$ cat src/rtl/mac_share_arbiter.sv
// Round-robin arbiter sharing one pipelined signed multiplier among
// NUM_REQ clients, with a bounded lock/burst hold for tap sweeps.
// Ports: clock, reset (async, active-high); req/lock per client;
//   a_in/b_in packed operands; gnt one-hot Mealy grant;
//   rsp_valid one-hot strobe, rsp_data shared product bus; busy.
// Optional: define MAC_ARB_DEQUANT_EN to shift results right by BITS
//   (rounding toward zero) at the final stage.
module mac_share_arbiter #(
  parameter int NUM_REQ     = 4,
  parameter int DATA_SIZE   = 32,
  parameter int PIPE_STAGES = 2,
  parameter int MAX_BURST   = 20,
  parameter int BITS        = 10
) (
  input  logic                           clock,
  input  logic                           reset,
  input  logic [NUM_REQ-1:0]             req,
  input  logic [NUM_REQ-1:0]             lock,
  input  logic [NUM_REQ*DATA_SIZE-1:0]   a_in,
  input  logic [NUM_REQ*DATA_SIZE-1:0]   b_in,
  output logic [NUM_REQ-1:0]             gnt,
  output logic [NUM_REQ-1:0]             rsp_valid,
  output logic [2*DATA_SIZE-1:0]         rsp_data,
  output logic                           busy
);

  localparam int IW = (NUM_REQ > 1) ? $clog2(NUM_REQ) : 1;
  localparam int CW = $clog2(MAX_BURST + 1);
  localparam int PW = 2 * DATA_SIZE;
  localparam int L  = PIPE_STAGES - 1;

  typedef enum logic {ARB, LOCKED} state_t;

  state_t          state_q, state_d;
  logic [IW-1:0]   ptr_q, ptr_d;
  logic [IW-1:0]   owner_q, owner_d;
  logic [CW-1:0]   cnt_q, cnt_d;

  logic [PIPE_STAGES-1:0] vld_q, vld_d;
  logic [NUM_REQ-1:0]     tag_q  [PIPE_STAGES];
  logic [NUM_REQ-1:0]     tag_d  [PIPE_STAGES];
  logic [PW-1:0]          prod_q [PIPE_STAGES];
  logic [PW-1:0]          prod_d [PIPE_STAGES];

  logic [IW-1:0]   base, win, sel, jj;
  logic            found;
  int              j;
  logic [NUM_REQ-1:0] gnt_raw;

  logic signed [DATA_SIZE-1:0] op_a, op_b;
  logic signed [PW-1:0]        ext_a, ext_b, prod;

  function automatic logic [IW-1:0] nxt(input logic [IW-1:0] i);
    return (int'(i) == NUM_REQ - 1) ? '0 : i + 1'b1;
  endfunction

  // When the owner drops req mid-burst, the search starts past it.
  always_comb begin
    base  = (state_q == LOCKED) ? nxt(owner_q) : ptr_q;
    found = 1'b0;
    win   = '0;
    j     = 0;
    jj    = '0;
    for (int k = 0; k < NUM_REQ; k++) begin
      j = int'(base) + k;
      if (j >= NUM_REQ) j = j - NUM_REQ;
      jj = IW'(j);
      if (!found && req[jj]) begin
        found = 1'b1;
        win   = jj;
      end
    end
  end

  always_comb begin
    state_d = state_q;
    ptr_d   = ptr_q;
    owner_d = owner_q;
    cnt_d   = cnt_q;
    gnt_raw = '0;
    sel     = win;
    unique case (state_q)
      ARB: begin
        if (found) begin
          gnt_raw[win] = 1'b1;
          if (lock[win] && MAX_BURST > 1) begin
            state_d = LOCKED;
            owner_d = win;
            cnt_d   = CW'(1);
          end else begin
            ptr_d = nxt(win);
          end
        end
      end
      LOCKED: begin
        if (req[owner_q]) begin
          gnt_raw[owner_q] = 1'b1;
          sel = owner_q;
          if (!lock[owner_q] ||
              cnt_q + CW'(1) >= CW'(MAX_BURST)) begin
            state_d = ARB;
            ptr_d   = nxt(owner_q);
            cnt_d   = '0;
          end else begin
            cnt_d = cnt_q + CW'(1);
          end
        end else begin
          state_d = ARB;
          ptr_d   = nxt(owner_q);
          cnt_d   = '0;
          if (found) begin
            gnt_raw[win] = 1'b1;
            if (lock[win] && MAX_BURST > 1) begin
              state_d = LOCKED;
              owner_d = win;
              cnt_d   = CW'(1);
            end
          end
        end
      end
    endcase
  end

  // No grants are issued while reset is held.
  assign gnt = reset ? '0 : gnt_raw;

  always_comb begin
    op_a  = a_in[int'(sel)*DATA_SIZE +: DATA_SIZE];
    op_b  = b_in[int'(sel)*DATA_SIZE +: DATA_SIZE];
    ext_a = {{DATA_SIZE{op_a[DATA_SIZE-1]}}, op_a};
    ext_b = {{DATA_SIZE{op_b[DATA_SIZE-1]}}, op_b};
    prod  = ext_a * ext_b;
  end

  // Data registers only load on valid so the bus holds its last result.
  always_comb begin
    vld_d[0]  = |gnt;
    tag_d[0]  = gnt;
    prod_d[0] = (|gnt) ? prod : prod_q[0];
    for (int s = 1; s < PIPE_STAGES; s++) begin
      vld_d[s]  = vld_q[s-1];
      tag_d[s]  = tag_q[s-1];
      prod_d[s] = vld_q[s-1] ? prod_q[s-1] : prod_q[s];
    end
  end

  always_ff @(posedge clock or posedge reset) begin
    if (reset) begin
      state_q <= ARB;
      ptr_q   <= '0;
      owner_q <= '0;
      cnt_q   <= '0;
      vld_q   <= '0;
      for (int s = 0; s < PIPE_STAGES; s++) begin
        tag_q[s]  <= '0;
        prod_q[s] <= '0;
      end
    end else begin
      state_q <= state_d;
      ptr_q   <= ptr_d;
      owner_q <= owner_d;
      cnt_q   <= cnt_d;
      vld_q   <= vld_d;
      for (int s = 0; s < PIPE_STAGES; s++) begin
        tag_q[s]  <= tag_d[s];
        prod_q[s] <= prod_d[s];
      end
    end
  end

  assign rsp_valid = vld_q[L] ? tag_q[L] : '0;
  assign busy      = |vld_q;

`ifdef MAC_ARB_DEQUANT_EN
  logic signed [PW-1:0] p_s, mag;
  always_comb begin
    p_s = prod_q[L];
    mag = '0;
    if (p_s < 0) begin
      mag      = (-p_s) >>> BITS;
      rsp_data = -mag;
    end else begin
      rsp_data = p_s >>> BITS;
    end
  end
`else
  assign rsp_data = prod_q[L];
`endif

endmodule

$ cat config.mk
export PLATFORM = ihp-sg13g2
export DESIGN_NAME = mac_share_arbiter
export DESIGN_NICKNAME = d
export VERILOG_FILES = /design/src/rtl/mac_share_arbiter.sv
export SDC_FILE = /design/constraint.sdc
export NUM_CORES = 2
export LEC_CHECK = 0
export BUFFER_PORTS_ARGS = -buffer_cell sg13g2_buf_4
export CAP_MARGIN = 25
export CORE_ASPECT_RATIO = 1.2
export CORE_UTILIZATION = 45
export DETAILED_ROUTE_END_ITERATION = 10
export PLACE_DENSITY = 0.64
export SLEW_MARGIN = 30
export SYNTH_ARGS = -nofsm -noshare
export SYNTH_HDL_FRONTEND = slang
export SYNTH_SLANG_ARGS = --single-unit
$ cat constraint.sdc
create_clock -name clock -period 10.2 [get_ports clock]
set_input_delay 2.04 -clock clock [delete_from_list [all_inputs] [get_ports clock]]
set_output_delay 2.04 -clock clock [all_outputs]
set_load 0.05 [all_outputs]
$ cat ihp-sg13g2_excerpts/config.mk
# From ihp-sg13g2/config.mk (excerpt)
# A value set with ?= is a default, which the design's own settings replace.
export DONT_USE_CELLS += \
sg13g2_lgcp_1 \
sg13g2_sighold \
sg13g2_slgcp_1 \
sg13g2_dfrbp_2
export IO_PLACER_V ?= Metal2
export IO_PLACER_H ?= Metal3
export MIN_ROUTING_LAYER    ?= Metal2
export MAX_ROUTING_LAYER    ?= Metal5
$ cat ihp-sg13g2_excerpts/tech.lef
# From ihp-sg13g2/lef/sg13g2_tech.lef (excerpt)
LAYER Metal1
  TYPE ROUTING ;
  DIRECTION HORIZONTAL ;
  PITCH 0.42 ;
  WIDTH 0.16 ;
END Metal1
LAYER Metal2
  TYPE ROUTING ;
  DIRECTION VERTICAL ;
  PITCH 0.48 ;
  WIDTH 0.20 ;
END Metal2
LAYER Metal3
  TYPE ROUTING ;
  DIRECTION HORIZONTAL ;
  PITCH 0.42 ;
  WIDTH 0.20 ;
END Metal3
LAYER Metal4
  TYPE ROUTING ;
  DIRECTION VERTICAL ;
  PITCH 0.48 ;
  WIDTH 0.20 ;
END Metal4
LAYER Metal5
  TYPE ROUTING ;
  DIRECTION HORIZONTAL ;
  PITCH 0.42 ;
  WIDTH 0.20 ;
END Metal5
# From ihp-sg13g2/lef/sg13g2_stdcell.lef (excerpt)
SITE CoreSite
  CLASS CORE ;
  SIZE 0.48 BY 3.78 ;
END CoreSite
$ cat ihp-sg13g2_excerpts/setRC.tcl
# From ihp-sg13g2/setRC.tcl (excerpt)
# Resistance in kohm and capacitance in pF, per um of wire. Final timing uses extracted values instead.
set_layer_rc -layer Metal2 -resistance 2.53519E-03 -capacitance 1.69121E-04
set_layer_rc -layer Metal3 -resistance 1.54329E-03 -capacitance 1.82832E-04
set_layer_rc -layer Metal4 -resistance 6.31424E-04 -capacitance 1.66454E-04
set_layer_rc -layer Metal5 -resistance 6.84051E-04 -capacitance 8.57431E-05
set_wire_rc -signal -resistance 2.07259E-03 -capacitance 1.73072E-04
set_wire_rc -clock -resistance 2.48603E-03 -capacitance 1.44812E-04
$ cat ihp-sg13g2_excerpts/cells.lib
/* Parts of the Liberty data used for synthesis and timing (excerpt, values as in the source). It
   holds, for a selection of cell families, the type with the most total area after synthesis. Some
   cells of the worst setup path after layout are included. Some of that path's arcs have their
   delay table, in full. Where several tables fit an arc's edges, the slowest sets its delay; tables
   that set no delay on this path are left out. Everything else is left out. */
/* ihp-sg13g2/lib/sg13g2_stdcell_typ_1p20V_25C.lib */
library (sg13g2_stdcell_typ_1p20V_25C) {
  delay_model : table_lookup;
  capacitive_load_unit (1,pf);
  leakage_power_unit : "1pW";
  time_unit : "1ns";
  voltage_unit : "1V";
  nom_temperature : 25;
  nom_voltage : 1.2;
  operating_conditions (sg13g2_stdcell_typ_1p20V_25C) {
    process : 1;
    temperature : 25;
    voltage : 1.2;
  }
  lu_table_template (TIMING_DELAY_7x7ds1) {
    variable_1 : input_net_transition;
    variable_2 : total_output_net_capacitance;
  }
  cell (sg13g2_a21o_1) {
    area : 12.7008;
    pin (X) {
      direction : "output";
      function : "((A1*A2)+B1)";
      timing () {
        related_pin : "A2";
        timing_sense : positive_unate;
        timing_type : combinational;
        when : "!B1";
        cell_rise (TIMING_DELAY_7x7ds1) {
          index_1 ("0.0186, 0.0966, 0.174, 0.3294, 0.6408, 1.263, 2.5074");
          index_2 ("0.001, 0.0234, 0.039, 0.0648, 0.108, 0.18, 0.3");
          values ( \
            "0.0846909, 0.155278, 0.199183, 0.271057, 0.390935, 0.59023, 0.922085", \
            "0.117911, 0.188922, 0.232824, 0.304773, 0.424575, 0.62442, 0.95584", \
            "0.142171, 0.214277, 0.258252, 0.330322, 0.450171, 0.649512, 0.981379", \
            "0.17877, 0.252846, 0.296815, 0.3688, 0.488619, 0.687889, 1.01985", \
            "0.232075, 0.311295, 0.355585, 0.427341, 0.546953, 0.74658, 1.07855", \
            "0.304253, 0.394796, 0.439326, 0.510855, 0.629981, 0.829792, 1.16153", \
            "0.400099, 0.509819, 0.556676, 0.629451, 0.749362, 0.949057, 1.28164" \
          );
        }
      }
    }
    pin (A1) {
      direction : "input";
      capacitance : 0.00271758;
    }
    pin (A2) {
      direction : "input";
      capacitance : 0.00280734;
    }
    pin (B1) {
      direction : "input";
      capacitance : 0.00263163;
    }
  }
  cell (sg13g2_buf_1) {
    area : 7.2576;
    cell_leakage_power : 110.317;
    pin (X) {
      direction : "output";
      function : "A";
    }
    pin (A) {
      direction : "input";
      capacitance : 0.00226339;
    }
  }
  cell (sg13g2_buf_4) {
    area : 14.5152;
    pin (X) {
      direction : "output";
      function : "A";
      timing () {
        related_pin : "A";
        timing_sense : positive_unate;
        timing_type : combinational;
        cell_rise (TIMING_DELAY_7x7ds1) {
          index_1 ("0.0186, 0.0966, 0.174, 0.3294, 0.6408, 1.263, 2.5074");
          index_2 ("0.001, 0.0936, 0.156, 0.2592, 0.432, 0.72, 1.2");
          values ( \
            "0.0708627, 0.146472, 0.190494, 0.262318, 0.382614, 0.582578, 0.915767", \
            "0.112562, 0.189354, 0.233147, 0.305124, 0.425221, 0.625319, 0.958699", \
            "0.142069, 0.221334, 0.264958, 0.336668, 0.456993, 0.657009, 0.989728", \
            "0.186016, 0.270647, 0.313167, 0.384914, 0.504516, 0.704125, 1.03711", \
            "0.250398, 0.343617, 0.387176, 0.458528, 0.576566, 0.774763, 1.10751", \
            "0.343592, 0.452729, 0.497676, 0.567669, 0.685707, 0.882699, 1.21466", \
            "0.476174, 0.609273, 0.659483, 0.731131, 0.84833, 1.04444, 1.3752" \
          );
        }
      }
    }
    pin (A) {
      direction : "input";
      capacitance : 0.00370215;
    }
  }
  cell (sg13g2_nand2_1) {
    area : 7.2576;
    cell_leakage_power : 81.2456;
    pin (Y) {
      direction : "output";
      function : "!(A*B)";
      timing () {
        related_pin : "B";
        timing_sense : negative_unate;
        timing_type : combinational;
        cell_rise (TIMING_DELAY_7x7ds1) {
          index_1 ("0.0186, 0.0966, 0.174, 0.3294, 0.6408, 1.263, 2.5074");
          index_2 ("0.001, 0.0234, 0.039, 0.0648, 0.108, 0.18, 0.3");
          values ( \
            "0.0264791, 0.090237, 0.133536, 0.204924, 0.324401, 0.523744, 0.855106", \
            "0.0522366, 0.133473, 0.178013, 0.249646, 0.36911, 0.568743, 0.899858", \
            "0.0659379, 0.1681, 0.217453, 0.29175, 0.411651, 0.610547, 0.942475", \
            "0.0840519, 0.222351, 0.284003, 0.369849, 0.497313, 0.699015, 1.03054", \
            "0.106256, 0.301444, 0.384298, 0.495999, 0.649235, 0.869541, 1.20945", \
            "0.131124, 0.403961, 0.522651, 0.673976, 0.877915, 1.15026, 1.53505", \
            "0.154918, 0.530652, 0.699457, 0.919187, 1.20134, 1.57142, 2.06205" \
          );
        }
      }
    }
    pin (A) {
      direction : "input";
      capacitance : 0.00288593;
    }
    pin (B) {
      direction : "input";
      capacitance : 0.00297812;
    }
  }
  cell (sg13g2_xnor2_1) {
    area : 14.5152;
    cell_leakage_power : 194.767;
    pin (Y) {
      direction : "output";
      function : "!(A^B)";
    }
    pin (A) {
      direction : "input";
      capacitance : 0.00562179;
    }
    pin (B) {
      direction : "input";
      capacitance : 0.00508831;
    }
  }
}
---- Cells and area after synthesis, for the excerpt's cell types ----
instances and area
  cell                           count  area (um^2)
  xnor2_1                        1528   22179.2
  nand2_1                        1675   12156.5
  buf_1                          1251   9079.3
  a21o_1                         376    4775.5
  buf_4                          141    2046.6
  types not in the excerpt (34)  7059   83525.6
  all cells                      12030  133762.7

---- Cell delays on the worst setup path of the routed design ----
With extracted wires. A load is pins plus wire; the timer also models wire resistance, so a delay can differ from the table's value at that load.
start of the path
  path kind ............................... input port to flip-flop
  arrival at the input port ............... 2.0400 ns
arc by arc
  cell            pins     edges         wire delay to the input (ns)  input slew (ns)  output load (pF)  arc delay (ns)
  buf_4           A to X   rise to rise  0.0001                        0.0001           0.0212            0.0773
  mux2_1          A0 to X  rise to rise  0.0004                        0.0363           0.0406            0.2027
  a22oi_1         A2 to Y  rise to fall  0.0010                        0.1725           0.0230            0.2106
  buf_2           A to X   fall to fall  0.0001                        0.1638           0.0338            0.1639
  nor2_1          B to Y   fall to rise  0.0004                        0.0668           0.0432            0.3032
  a21o_1          B1 to X  rise to rise  0.0006                        0.3633           0.0142            0.1870
  buf_8           A to X   rise to rise  0.0001                        0.0775           0.0625            0.1077
  buf_2           A to X   rise to rise  0.0015                        0.0449           0.0831            0.1891
  buf_1           A to X   rise to rise  0.0018                        0.1748           0.0764            0.3176
  mux4_1          S0 to X  rise to rise  0.0012                        0.3144           0.0796            0.4706
  buf_1           A to X   rise to rise  0.0018                        0.3311           0.0610            0.3068
  a22oi_1         A2 to Y  rise to fall  0.0007                        0.2529           0.0042            0.1319
  (+21 left out)  --       --            --                            --               --                --
  o21ai_1         A2 to Y  rise to fall  0.0002                        0.0739           0.0104            0.0988
  a221oi_1        A1 to Y  fall to rise  0.0001                        0.0907           0.0081            0.1971
  o21ai_1         A2 to Y  rise to fall  0.0001                        0.1698           0.0086            0.1158
  a22oi_1         A1 to Y  fall to rise  0.0001                        0.0752           0.0058            0.1035
  o21ai_1         A1 to Y  rise to fall  0.0001                        0.0934           0.0105            0.1158
  nand2_1         B to Y   fall to rise  0.0001                        0.0830           0.0044            0.0595
  a21o_1          A2 to X  rise to rise  0.0000                        0.0429           0.0089            0.1199
  a21oi_2         A2 to Y  rise to fall  0.0001                        0.0508           0.0036            0.0579
  o21ai_1         A2 to Y  fall to rise  0.0000                        0.0410           0.0123            0.1476
  a22oi_1         A1 to Y  rise to fall  0.0001                        0.1530           0.0152            0.1655
  mux2_1          S to X   fall to rise  0.0002                        0.1268           0.0050            0.1693
  nand4_1         D to Y   rise to fall  0.0001                        0.0392           0.0020            0.0982
at the end point
  arrival time ............................ 10.0453 ns
  data required time ...................... 10.3994 ns
  slack ................................... 0.3540 ns

==> tab_implementation.tex <==
\begin{tabular}{lr}
\hline
Metric & Value \\
\hline
\multicolumn{2}{l}{\textbf{Synth}} \\
\quad Dominant cells by area after synthesis & xnor2\_1 (17\%), nand2\_1 (9.1\%), buf\_1 (6.8\%) \\
\quad Synthesized-area fraction occupied by ao, oa, aoi and oai cells & 19.41\% \\
\quad Cell area after synthesis & between 100,000 and 150,000 µm² \\
\quad Cell with the most instances after synthesis & nand2\_1 \\
\quad Flops \& latches, synth & approximately 150 \\
\quad Area share of the largest cell type after synthesis & $\sim$17\% \\
\quad Synth top cells by count & nand2\_1 (1,675), xnor2\_1 (1,528), buf\_1 (1,251), o21ai\_1 (919), nor2\_1 (883) \\
\quad Fraction of synthesized area in multiplexers & around 8.5\% \\
\quad Number of cells produced by synthesis & between 10,000 and 15,000 \\
\quad Number of different library cells in the post-synthesis netlist & 39 \\
\quad Parity-gate share of the synthesized area counting xor and xnor cells & about 22\% \\
\quad Number of warnings printed during yosys synthesis & 1 \\
\quad Sequential share of the synthesized area & 5.420\% \\
\quad Most common flop cell mapped by yosys & dfrbpq\_1 \\
\quad Cell taking the most area after synthesis & xnor2\_1 \\
\quad Main combinational cell family by area after synthesis & simple AND/OR/NAND/NOR gates \\
\quad Synthesized net count & roughly 12,000 \\
\quad Mean post-synth cell area & about 11 µm² \\
\quad Area share of and/or/nand/nor cells after synthesis & between 20\% and 30\% \\
\multicolumn{2}{l}{\textbf{Worst setup path}} \\
\quad Most frequent CP cell & o21ai\_1 \\
\quad Slack of the worst reg-to-reg path & 1.71 ns \\
\quad Critical Path Max Stage Delay & 0.47 ns \\
\quad Type of the worst setup path & input port to flop \\
\quad Crit start category & input port \\
\quad Startpoint of the worst-slack reg-to-reg timing path & owner\_q[1] \\
\quad Endpoint type of the worst setup path & flop \\
\quad Crit path required time & roughly 10 ns \\
\quad Setup crit end & prod\_q[127] \\
\quad Worst-path maximum fanout & 8 \\
\quad Library cell contributing the largest single delay on the critical path & mux4\_1 \\
\quad FF-to-FF path depth & 45 \\
\quad Arrival time reported for the critical path endpoint & around 10 ns \\
\quad Critical register-to-register path endpoint & prod\_q[127] \\
\quad Source of the critical timing path & req[2] \\
\multicolumn{2}{l}{\textbf{Floorplan}} \\
\quad Die Y & 632.3 µm \\
\quad Ports & about 340 \\
\quad Die width & between 500 and 600 µm \\
\quad Area enclosed by the die boundary & roughly 340,000 µm² \\
\quad Number of well taps & 0 \\
\quad Area of the placeable core & a little under 300,000 µm² \\
\quad Initial core utilization & a little under half \\
\quad Placement Rows & between 150 and 200 \\
\multicolumn{2}{l}{\textbf{Global routing}} \\
\quad Vias in the first global route & $\sim$74,000 \\
\quad Wire length of the first global-routing pass & between 500,000 and 600,000 µm \\
\quad Pin count of the biggest net entering global routing & 17 \\
\quad GR Overflow Total & 0 \\
\quad Global-route usage over all layers & roughly 15\% \\
\quad Initial antenna violation count & 2 \\
\multicolumn{2}{l}{\textbf{Place}} \\
\quad DP Wirelength & between 300,000 and 400,000 µm \\
\quad Post-detailed-placement cell area & about 130,000 µm² \\
\quad Placer's final routability congestion estimate & 0.6778 \\
\quad Port bufs & 338 \\
\quad Pre-CTS setup slack & about 0.22 ns \\
\multicolumn{2}{l}{\textbf{Finish}} \\
\quad NumNets Final & roughly 12,000 \\
\quad Share of final-layout standard cells stronger than drive strength 1 & roughly 5\% \\
\quad Area of all placed cells without fillers & approximately 130,000 µm² \\
\quad Area grow syn2layout & -2.380\% \\
\multicolumn{2}{l}{\textbf{Run}} \\
\quad Number of max-cap violations & 0 \\
\multicolumn{2}{l}{\textbf{Route}} \\
\quad Detailed-routing iteration count for the pre-antenna-repair pass & 5 \\
\quad Iteration-0 DRC count of the detailed router & about 8,200 \\
\quad DRC & 0 \\
\quad Sum of routed wire length over all layers & 411,900 µm \\
\quad Detail-routed via count per cell & roughly 7.2 \\
\quad Number of nets with antenna violations after detailed routing & 0 \\
\quad Vias post-DR & approximately 83,000 \\
\quad Average detailed-routed wire length per instance & between 30 and 40 µm \\
\multicolumn{2}{l}{\textbf{Clocking}} \\
\quad Number of gates resized after CTS & 0 \\
\quad Number of buffers created by CTS & 49 \\
\quad Number of sinks on the clock net & approximately 150 \\
\quad Source-to-sink clock delay at the later pin of the worst-skew pair & approximately 0.33 ns \\
\quad CTS root buffer & buf\_16 \\
\quad CTS HTree Levels & 5 \\
\quad Post-CTS setup buffer count & 0 \\
\quad Count of hold buffers inserted by post-cts repair & 0 \\
\quad Clock tree from TritonCTS & done \\
\quad Clock transition time at the flip-flop clock pins of the worst setup and hold paths & about 0.040 ns \\
\quad Maximum buffer depth of the clock tree & 3 \\
\multicolumn{2}{l}{\textbf{Worst hold path}} \\
\quad Worst min-delay path class & flop to flop \\
\multicolumn{2}{l}{\textbf{Timing}} \\
\quad Headroom to the max-slew limit & 67.66\% \\
\quad Max-slew violation total from the final report & 0 \\
\quad Post-layout worst setup margin & approximately 0.35 ns \\
\quad Worst clock skew & roughly 0.024 ns \\
\quad Achievable frequency & about 100 MHz \\
\quad Final worst path period share & 96.53\% \\
\quad Slew at the pin closest to its max-slew limit & 0.8110 ns \\
\quad Final min period & between 9 and 10 ns \\
\quad Setup violators final & 0 \\
\quad Post-Route Hold Slack & around 0.18 ns \\
\quad Unrepaired setup endpoints after global routing & no \\
\quad Total negative setup slack & 0 ns \\
\quad Number of max-fanout violations in the final report & 1 \\
\quad Count of endpoints failing hold in the final timing report & 0 \\
\multicolumn{2}{l}{\textbf{Status}} \\
\quad Result of the run & finished, violations left \\
\quad Violated checks & fanout limit \\
\hline
\end{tabular}
[sequential cells by signal (all words and copies together), names as in the netlist]
register / count
state_q: 1
owner_q: 2
tag_d: 4
tag_q: 4
vld_q: 2
ptr_q: 2
prod_q: 64
cnt_q: 5
rsp_data: 64
[worst min path at each step]
| stage | startpoint | endpoint | slack, ns | cells past startpoint |
|---|---|---|---|---|
| floorplan | tag_d[0] | tag_q[0] | 0.18 | 0 |
| global placement | tag_d[1] | tag_q[1] | 0.19 | 0 |
| detailed placement | tag_d[0] | tag_q[0] | 0.19 | 0 |
| CTS | vld_q[0] | vld_q[1] | 0.15 | 0 |
| global route | vld_q[0] | vld_q[1] | 0.14 | 0 |
| finish | tag_d[3] | tag_q[3] | 0.18 | 0 |
[logic make-up (layout without fill, tap and decap cells)]
kind of cell,Yosys count,after routing
buffers and inverters,2177,1715
DFF,148,148
other,0,4
AOI/OAI and AO/OA,2540,2540
xor gates and xnor gates,2040,2040
and+or+nand+nor,4679,4679
muxes,446,446
[cells in the final DEF, fill, tap and decap left out, types with 2 or more instances in the layout]
master and count:
nor2_1 883, and2_1 300, nand2_1 1675, inv_1 379, antennanp 4, buf_2 99, inv_2 2, nand2_2 2
nand4_1 182, buf_4 355, nor3_2 17, nor4_1 70, a221oi_1 174, a22oi_1 295, or2_1 200, mux2_1 280
buf_1 820, dfrbpq_1 148, or3_1 105, xnor2_1 1528, nand3b_1 43, xor2_1 512, and4_1 36, nand3_1 465
or4_1 25, nor3_1 229, buf_8 11, nor4_2 9, a21o_1 376, o21ai_1 919, a21oi_1 760, and3_1 104
a21oi_2 15, nor2_2 3, mux4_1 166, buf_16 49, nor2b_1 136, nand2b_1 194
[cell type report]
class	count	area [µm²]
Timing Repair Buffer	1285	12260
Antenna cell	4	21.77
Sequential cell	148	7250
Fill cell	18920	164500
Multi-Input combinational cell	9705	106800
Inverter	369	2012
Clock buffer	49	2223
Clock inverter	12	65.32
[stage by stage]
step | util (%) | instances
after detailed placement | 43.45 | 11510
after CTS | 44.23 | 11570
after global placement | 43.45 | 11510
final | 44.25 | 11570
after floorplan | - | 12030
after global routing | 44.25 | 11570
[routing by layer]
metal | vias up | wire length [µm] | track usage, % | part of all wire (%)
Metal1 | 39050 | - | - | -
Metal2 | 38320 | 177900 | 34.97 | 43
Metal3 | 5780 | 163500 | 22.00 | 40
Metal4 | 304 | 66840 | 5.013 | 16
Metal5 | - | 3553 | 0.1916 | 0.86
[critical path, delay by kind of cell]
kind	cells	cell delay [ns]
AND/OR/NAND/NOR	7	1.02
AO/OA/AOI/OAI	21	3.20
buffers and inverters	7	1.37
XOR/XNOR	7	1.57
multiplexers	3	0.84
Power is not shown: default switching activity piles up to over one toggle a cycle in this logic, so the estimate is an artifact.
